===== config.mk =====
export PLATFORM = asap7
export DESIGN_NAME = apb_ucpd_tx_sched
export DESIGN_NICKNAME = d
export VERILOG_FILES = /design/src/rtl/apb_ucpd_pkg.sv /design/src/rtl/apb_ucpd_tx_arb.sv /design/src/rtl/apb_ucpd_tx_sched.sv
export SDC_FILE = /design/constraint.sdc
export NUM_CORES = 1
export LEC_CHECK = 0
export ABC_AREA = 0
export BUFFER_PORTS_ARGS = -buffer_cell BUFx2_ASAP7_75t_R
export CORE_UTILIZATION = 50
export CORNER = TC
export CTS_CLUSTER_DIAMETER = 8
export DETAILED_ROUTE_END_ITERATION = 16
export MAX_ROUTING_LAYER = M5
export PLACE_DENSITY = 0.78
export SETUP_SLACK_MARGIN = 2.0
export SLEW_MARGIN = 15
export SYNTH_ARGS = -nofsm -noshare
export SYNTH_HDL_FRONTEND = slang
export SYNTH_HIERARCHICAL = 1
export SYNTH_MINIMUM_KEEP_SIZE = 0
export SYNTH_SLANG_ARGS = --single-unit

===== constraint.sdc =====
# times in ps, capacitances in fF
create_clock -name ic_clk -period 304 [get_ports ic_clk]
set_input_delay 91.2 -clock ic_clk [delete_from_list [all_inputs] [get_ports ic_clk]]
set_output_delay 91.2 -clock ic_clk [all_outputs]
set_load 2 [all_outputs]

===== src/rtl/apb_ucpd_pkg.sv =====
// UCPD transmit scheduler shared types: FSM state encoding and tx_type codes.
package apb_ucpd_pkg;

  typedef enum logic [1:0] {
    ST_IDLE     = 2'b00,
    ST_TRANSWIN = 2'b01,
    ST_ACTIVE   = 2'b10,
    ST_IFRGAP   = 2'b11
  } tx_state_e;

  typedef enum logic [1:0] {
    TX_MSG  = 2'b00,
    TX_HRST = 2'b01,
    TX_CRST = 2'b10
  } tx_type_e;

endpackage


===== src/rtl/apb_ucpd_tx_arb.sv =====
// Fixed-priority request arbiter: pending hard reset > hard reset > cable reset > message.
module apb_ucpd_tx_arb
  import apb_ucpd_pkg::*;
(
  input  logic     msg_req_i,
  input  logic     hrst_req_i,
  input  logic     crst_req_i,
  input  logic     hrst_pend_i,
  output logic     req_vld_o,
  output tx_type_e tx_type_o
);

  always_comb begin
    req_vld_o = 1'b0;
    tx_type_o = TX_MSG;
    if (hrst_pend_i || hrst_req_i) begin
      req_vld_o = 1'b1;
      tx_type_o = TX_HRST;
    end else if (crst_req_i) begin
      req_vld_o = 1'b1;
      tx_type_o = TX_CRST;
    end else if (msg_req_i) begin
      req_vld_o = 1'b1;
      tx_type_o = TX_MSG;
    end
  end

endmodule


===== src/rtl/apb_ucpd_tx_sched.sv =====
// UCPD transmit scheduler: frame sequencing, arbitration and status pulses.
// Optional frame watchdog enabled by defining UCPD_TX_WDOG_EN.
module apb_ucpd_tx_sched
  import apb_ucpd_pkg::*;
#(
  parameter int unsigned WDOG_W   = 8,
  parameter int unsigned WDOG_MAX = 200
) (
  input  logic       ic_clk,
  input  logic       ic_rst_n,
  input  logic       ucpd_en,
  input  logic       tx_msg_req,
  input  logic       tx_hrst_req,
  input  logic       tx_crst_req,
  input  logic       hbit_clk_red,
  input  logic       transwin_en,
  input  logic       ifrgap_en,
  input  logic       tx_eop_cmplt,
  output logic       transmit_en,
  output logic       bmc_en,
  output logic       wait_en,
  output logic       tx_start,
  output logic [1:0] tx_type,
  output logic       tx_busy,
  output logic       tx_msg_sent,
  output logic       tx_msg_disc,
  output logic       tx_rst_sent,
  output logic       tx_wdog_err
);

  if (WDOG_MAX < 1 || WDOG_MAX >= (1 << WDOG_W)) begin : g_wdog_cfg_bad
    $error("WDOG_MAX does not fit in WDOG_W bits");
  end

  tx_state_e state_q, state_d;
  tx_type_e  tx_type_q, tx_type_d, arb_type;
  logic      arb_vld;
  logic      hrst_pend_q, hrst_pend_d;
  logic      transwin_q, transwin_rise;
  logic      wdog_hit;
  logic      start_q, start_d, msg_sent_q, msg_sent_d, msg_disc_q, msg_disc_d;
  logic      rst_sent_q, rst_sent_d, wdog_err_q, wdog_err_d;

  apb_ucpd_tx_arb u_arb (
    .msg_req_i  (tx_msg_req),
    .hrst_req_i (tx_hrst_req),
    .crst_req_i (tx_crst_req),
    .hrst_pend_i(hrst_pend_q),
    .req_vld_o  (arb_vld),
    .tx_type_o  (arb_type)
  );

  assign transwin_rise = transwin_en & ~transwin_q;

`ifdef UCPD_TX_WDOG_EN
  logic [WDOG_W-1:0] wdog_cnt_q, wdog_cnt_d;

  // Held at zero outside ACTIVE so every frame starts counting fresh; saturates at WDOG_MAX.
  always_comb begin
    wdog_cnt_d = wdog_cnt_q;
    if (state_q != ST_ACTIVE) begin
      wdog_cnt_d = '0;
    end else if (hbit_clk_red && (wdog_cnt_q != WDOG_W'(WDOG_MAX))) begin
      wdog_cnt_d = wdog_cnt_q + WDOG_W'(1);
    end
  end

  assign wdog_hit = (state_q == ST_ACTIVE) && hbit_clk_red &&
                    (wdog_cnt_q == WDOG_W'(WDOG_MAX - 1));

  always_ff @(posedge ic_clk or negedge ic_rst_n) begin
    if (!ic_rst_n) wdog_cnt_q <= '0;
    else           wdog_cnt_q <= wdog_cnt_d;
  end
`else
  logic hbit_unused;
  assign hbit_unused = hbit_clk_red;
  assign wdog_hit    = 1'b0;
`endif

  always_comb begin
    state_d     = state_q;
    tx_type_d   = tx_type_q;
    hrst_pend_d = hrst_pend_q;
    start_d     = 1'b0;
    msg_sent_d  = 1'b0;
    msg_disc_d  = 1'b0;
    rst_sent_d  = 1'b0;
    wdog_err_d  = 1'b0;
    if (!ucpd_en) begin
      state_d     = ST_IDLE;
      hrst_pend_d = 1'b0;
    end else begin
      unique case (state_q)
        ST_IDLE: begin
          if (arb_vld) begin
            state_d     = ST_TRANSWIN;
            tx_type_d   = arb_type;
            hrst_pend_d = 1'b0;
          end
        end
        ST_TRANSWIN: begin
          if (transwin_rise) begin
            start_d = 1'b1;
            state_d = ST_ACTIVE;
          end
        end
        ST_ACTIVE: begin
          // Completion outranks a same-cycle hard reset; a still-held hrst_req is served from IDLE.
          if (tx_eop_cmplt) begin
            msg_sent_d = (tx_type_q == TX_MSG);
            rst_sent_d = (tx_type_q != TX_MSG);
            state_d    = ST_IFRGAP;
          end else if (tx_hrst_req && (tx_type_q == TX_MSG)) begin
            msg_disc_d  = 1'b1;
            hrst_pend_d = 1'b1;
            state_d     = ST_IFRGAP;
          end else if (wdog_hit) begin
            wdog_err_d = 1'b1;
            state_d    = ST_IFRGAP;
          end
        end
        ST_IFRGAP: begin
          if (ifrgap_en) state_d = ST_IDLE;
        end
        default: state_d = ST_IDLE;
      endcase
    end
  end

  always_ff @(posedge ic_clk or negedge ic_rst_n) begin
    if (!ic_rst_n) begin
      state_q     <= ST_IDLE;
      tx_type_q   <= TX_MSG;
      hrst_pend_q <= 1'b0;
      transwin_q  <= 1'b0;
      start_q     <= 1'b0;
      msg_sent_q  <= 1'b0;
      msg_disc_q  <= 1'b0;
      rst_sent_q  <= 1'b0;
      wdog_err_q  <= 1'b0;
    end else begin
      state_q     <= state_d;
      tx_type_q   <= tx_type_d;
      hrst_pend_q <= hrst_pend_d;
      transwin_q  <= transwin_en;
      start_q     <= start_d;
      msg_sent_q  <= msg_sent_d;
      msg_disc_q  <= msg_disc_d;
      rst_sent_q  <= rst_sent_d;
      wdog_err_q  <= wdog_err_d;
    end
  end

  assign transmit_en = (state_q != ST_IDLE);
  assign tx_busy     = (state_q != ST_IDLE);
  assign bmc_en      = (state_q == ST_ACTIVE);
  assign wait_en     = (state_q == ST_IFRGAP);
  assign tx_type     = tx_type_q;
  assign tx_start    = start_q;
  assign tx_msg_sent = msg_sent_q;
  assign tx_msg_disc = msg_disc_q;
  assign tx_rst_sent = rst_sent_q;
  assign tx_wdog_err = wdog_err_q;

endmodule


==> impl_metrics.json, run 1 <==
{
  "setup.worst_path.end_class": "output port",
  "post-route-min-period_ps": 283.7,
  "clkSinkCount": 10,
  "grt_pass1_wl_um": 225,
  "tns_ps": 0,
  "die_h_um": 6.119,
  "required_ps": 213,
  "finalSetupViolCount": 0,
  "fin_total_pwr_uw": 139.9,
  "port_buffers": 18,
  "cp-startpoint": "state_q[0]",
  "syn_inst": 65,
  "crit_slowest_cell": "DFFASRHQNx1",
  "crit_path_cell_trace": "AND2x2 -> BUFx2",
  "postLayoutSetupSlackWorst_ps": 20.28,
  "yosysWarningCount": 33,
  "slew_viol_final": 0,
  "yosysUniqueCellTypes": 23,
  "relSlewSlack_pct": 73.52,
  "mostFrequentLayoutCell": "BUFx2",
  "htree_levels": 1,
  "gp_congestion": 0.5184,
  "final_core_util_pct": 70.29,
  "cts_root_buffer": "BUFx2",
  "ys_seq_elements": 10,
  "r2r_slack_ps": 76,
  "clk-insertion-delay-late_ps": 38,
  "cp_num_cells": 2,
  "fill_cells": 94,
  "ant_nets": 0,
  "grt_max_degree": 11,
  "drc": 0,
  "worst_slew_pin_slew_ps": 84.74,
  "placed_area_um2": 10.54,
  "syn_area_um2": 8.486,
  "cap_violations": 0,
  "r2r_start": "hrst_pend_q",
  "leakagePower_uw": 0.006895,
  "avgRoutedWirePerCell_um": 1.092,
  "via_per_inst": 5.109,
  "dr.pass1.iters": 2,
  "crit_buf_inv": 1,
  "numCtsBuffers": 3,
  "worstSetupPathType": "register to output port",
  "power.density_nw_per_um2": 13000,
  "vias": 608,
  "fp.dieArea_um2": 37.44,
  "coreArea_um2": 15.31,
  "pin_count": 21,
  "cts-resized-gates": 0,
  "p_sw_share_pct": 40.26,
  "rsz0062_at_grt": "no",
  "vdd_drop_max_mv": 2.775,
  "timing.final.hold_violations": 0,
  "clk_pin_slew_ps": 17,
  "slowest_delay_ps": 92,
  "clkPwrFrac_pct": 15.4,
  "dp_hpwl_um": 110.5,
  "die_w_um": 6.119,
  "crit_path_start_kind": "register",
  "initial_utilization_pct": 55.43,
  "clock_skew_ps": 2.466,
  "final_cell_mix": "BUFx2, INVx1, DFFASRHQNx1, TIEHIx1, AND3x1",
  "drive_gt1_share_pct": 36.26,
  "routed_wl_um": 130,
  "syn_to_final_growth_pct": 26.80,
  "status": "finished, final reports clean",
  "cp-endpoint": "bmc_en",
  "rows": 14,
  "cp_max_fo": 9,
  "fmax_mhz": 3525,
  "cts_setup_buffers": 0,
  "ys_seq_area_share_pct": 44.67,
  "syn_avg_cell_area_um2": 0.1306,
  "hold_path.class": "input port to async pin",
  "cts_hold_buffers": 0,
  "drt_iter0_drc": 2,
  "pre_cts_ws_ps": 32.32,
  "reg2reg_to": "hrst_pend_q",
  "nNetsFinal": 103,
  "timing.final.crit_share_pct": 93.33,
  "grt.overflow.total": 0,
  "cts_tree": "built",
  "p_switching_uw": 56.33,
  "path_delay_family": "flip-flops",
  "power.internal_uw": 83.58,
  "antennaDiodeCount": 0,
  "reg2reg_depth": 6,
  "grt_pass1_vias": 576,
  "cts_max_path_buffers": 2,
  "crit_arrival_ps": 193,
  "p_seq_share_pct": 34.6,
  "combPwrFrac_pct": 50.0,
  "final_area_um2": 10.76,
  "globalRouteTotalUtil_pct": 6.376
}
## power by group through the flow
| stage | sequential, uW | combinational (uW) | clock, uW |
|---|---|---|---|
| floorplan | 45.6 | 61.7 | 0 |
| global placement | 49.1 | 69.6 | 0 |
| detailed placement | 49.2 | 69.8 | 0 |
| CTS | 48.5 | 70.2 | 22.0 |
| global route | 49.3 | 73.4 | 23.4 |
| finish | 48.4 | 70.0 | 21.6 |
## through the flow
step | hold WS, ps | instances
finish | 49.30 | 119
global route | 48.65 | 119
CTS | 48.87 | 119
detailed placement | 66.02 | 116
global placement | 65.79 | 116
floorplan | 64.23 | 74
## layout make-up
type / instances / area [um^2] / share of cell area [%]
repair buffers: 19 / 1.400 / 13.01
inverters: 14 / 0.6124 / 5.691
clock buffers: 3 / 0.2187 / 2.033
multi-input cells: 34 / 3.441 / 31.98
flip-flops and latches: 10 / 3.791 / 35.23
well taps: 28 / 0.8165 / 7.588
tie cells: 11 / 0.4811 / 4.472
## worst min-delay path by stage
stage / endpoint / slack, ps / cells after the start
3_3_place_gp: tx_msg_sent / 66 / 1
2_1_floorplan: tx_msg_sent / 64 / 1
4_1_cts: state_q[0] / 49 / 1
5_1_grt: state_q[0] / 49 / 1
3_5_place_dp: tx_msg_sent / 66 / 1
6_report: tx_start / 49 / 1
## cells by family (layout without fill, tap and decap cells)
kind of cell           count (synthesis)  count (layout)  share of synthesized area (%)
AO/OA/AOI/OAI                         13              13                          17.53
buffers and inverters                 19              36                          13.75
flip-flops                            10              10                          44.67
other                                  2              11                          1.031
AND/OR/NAND/NOR                       21              21                          23.02
## Yosys cell counts
cell / count / share of area, %
NOR2x1: 3 / 3.1
OR2x2: 1 / 1.0
OR5x1: 1 / 1.4
TIELOx1: 1 / 0.52
TIEHIx1: 1 / 0.52
AND4x1: 1 / 1.2
NAND2x2: 1 / 1.7
OR4x1: 1 / 1.2
BUFx2: 2 / 1.7
OA21x2: 4 / 4.8
AO21x1: 4 / 4.1
OR3x1: 2 / 2.1
BUFx4f: 1 / 1.4
AND3x1: 6 / 6.2
OA211x2: 2 / 2.7
BUFx6f: 2 / 3.4
AO31x2: 1 / 2.7
NAND2x1: 3 / 3.1
OAI21x1: 1 / 1.4
AND2x2: 2 / 2.1
OAI22x1: 1 / 1.7
INVx1: 14 / 7.2
DFFASRHQNx1: 10 / 45
## state kept, by name, indices dropped and copies added (netlist names)
| register | count |
|---|---|
| state_q | 2 |
| tx_type | 2 |
| hrst_pend_q | 1 |
| transwin_q | 1 |
| tx_msg_disc | 1 |
| tx_msg_sent | 1 |
| tx_rst_sent | 1 |
| tx_start | 1 |
## layer usage
layer	up-vias	GRT usage, %	wire length, um
M2	317	10.39	49
M6	0	-	0
M3	31	8.813	60
M5	0	3.277	10
M4	13	1.771	10
M7	-	-	0
M1	247	-	-
No activity file was read; power rests on OpenSTA's default activity.
==> inputs of run 2 (changes only) <==
--- a/config.mk
+++ b/config.mk
@@ -12,7 +12,7 @@
 export CTS_CLUSTER_DIAMETER = 8
 export DETAILED_ROUTE_END_ITERATION = 16
 export MAX_ROUTING_LAYER = M5
-export PLACE_DENSITY = 0.78
+export PLACE_DENSITY_LB_ADDON = 0.3
 export SETUP_SLACK_MARGIN = 2.0
 export SLEW_MARGIN = 15
 export SYNTH_ARGS = -nofsm -noshare
==> run 2 against run 1 <==
Compared with the run above:
- via count grew 0.99%
- routed wire length grew 3.8%
- first-iteration DRC count grew to 4.5 times the previous value
- worst setup slack lost 1.9 ps
- cell count is the same
- combinational power shrank 0.6%
- maximum frequency shrank 0.66%
- critical endpoint unchanged
- largest power group unchanged
==> impl_metrics.json, run 2 (synthesized netlist as in run 1, its figures left out) <==
{
  "clock_skew_ps": 2.223,
  "r2r_start": "state_q[1]",
  "slew_viol_final": 0,
  "combPwrFrac_pct": 49.7,
  "initial_utilization_pct": 55.43,
  "dp_hpwl_um": 114,
  "die_w_um": 6.119,
  "cts_hold_buffers": 0,
  "ant_nets": 0,
  "via_per_inst": 5.160,
  "cap_violations": 0,
  "post-route-min-period_ps": 285.6,
  "postLayoutSetupSlackWorst_ps": 18.40,
  "status": "finished, final reports clean",
  "rows": 14,
  "p_switching_uw": 56.39,
  "pin_count": 21,
  "mostFrequentLayoutCell": "BUFx2",
  "clk-insertion-delay-late_ps": 38,
  "clkSinkCount": 10,
  "syn_to_final_growth_pct": 26.80,
  "leakagePower_uw": 0.006895,
  "cts_root_buffer": "BUFx2",
  "gp_congestion": 0.5117,
  "grt.overflow.total": 0,
  "crit_path_start_kind": "register",
  "p_sw_share_pct": 40.28,
  "p_seq_share_pct": 34.8,
  "place_inst": 116,
  "coreArea_um2": 15.31,
  "port_buffers": 18,
  "cts_tree": "built",
  "grt_pass1_vias": 574,
  "pre_cts_ws_ps": 33.22,
  "antennaDiodeCount": 0,
  "globalRouteTotalUtil_pct": 6.674,
  "nNetsFinal": 103,
  "tns_ps": 0,
  "routed_wl_um": 135,
  "finalSetupViolCount": 0,
  "drt_iter0_drc": 9,
  "final_core_util_pct": 70.29,
  "cts_max_path_buffers": 2,
  "cp_max_fo": 9,
  "setup.worst_path.end_class": "output port",
  "reg2reg_depth": 5,
  "r2r_slack_ps": 74,
  "final_cell_mix": "BUFx2, INVx1, DFFASRHQNx1, TIEHIx1, AND3x1",
  "power.internal_uw": 83.59,
  "fmax_mhz": 3501,
  "drc": 0,
  "crit_arrival_ps": 194,
  "dr.pass1.iters": 2,
  "die_h_um": 6.119,
  "grt_max_degree": 11,
  "cts_setup_buffers": 0,
  "avgRoutedWirePerCell_um": 1.134,
  "relSlewSlack_pct": 72.41,
  "grt_pass1_wl_um": 226,
  "worst_slew_pin_slew_ps": 88.28,
  "vias": 614,
  "cts-resized-gates": 0,
  "hold_path.class": "input port to async pin",
  "timing.final.crit_share_pct": 93.95,
  "fp.dieArea_um2": 37.44,
  "clkPwrFrac_pct": 15.4,
  "htree_levels": 1,
  "clk_pin_slew_ps": 17,
  "drive_gt1_share_pct": 36.26,
  "reg2reg_to": "state_q[1]",
  "required_ps": 213,
  "power.density_nw_per_um2": 13010,
  "timing.final.hold_violations": 0,
  "finalNonFillerCells": 119,
  "worstSetupPathType": "register to output port",
  "vdd_drop_max_mv": 3.189,
  "rsz0062_at_grt": "no",
  "numCtsBuffers": 3
}
[run 2: cell counts in the layout (fill, tap and decap cells not counted)]
Identical to the previous run, type by type.
[run 2: layout make-up]
type / count / area, um^2
repair buffers: 19 / 1.400
multi-input cells: 34 / 3.441
fillers: 93 / 4.549
clock buffers: 3 / 0.2187
flip-flops and latches: 10 / 3.791
inverters: 14 / 0.6124
tie cells: 11 / 0.4811
well taps: 28 / 0.8165
[run 2: worst max path at each step]
stage | start | end | depth (start not counted)
floorplan | tx_hrst_req | hrst_pend_q | 6
global placement | tx_hrst_req | hrst_pend_q | 6
detailed placement | tx_hrst_req | hrst_pend_q | 6
CTS | state_q[0] | bmc_en | 2
global route | state_q[0] | bmc_en | 2
finish | state_q[0] | bmc_en | 2
[run 2: metrics by stage]
step	area (um^2)	hold slack, ps	power [uW]
after floorplan	8.879	64.23	107.3
after global placement	10.54	65.75	118.7
after detailed placement	10.54	66.73	119.3
after CTS	10.76	49.15	140.9
after global routing	10.76	47.43	146.9
final	10.76	49.39	140.0
[run 2: power by group through the flow]
stage                     clock (uW)  combinational (uW)  sequential, uW
final                           21.6                69.6            48.8
after global routing            24.0                73.4            49.5
after CTS                       22.2                70.0            48.7
after detailed placement           0                69.8            49.5
after global placement             0                69.6            49.1
after floorplan                    0                61.7            45.6
[run 2: layer usage]
metal  GRT usage (%)  wire length, um  part of all wire [%]
M3             9.982               63                    47
M4             1.771               14                    10
M6                 -                0                     0
M7                 -                0                     0
M5             4.248               10                   7.4
M2             9.325               46                    34
[run 2: worst max-delay path: stages (launching register included)]
cell	delay (ps)
DFFASRHQNx1	93
AND2x2	40
BUFx2	22
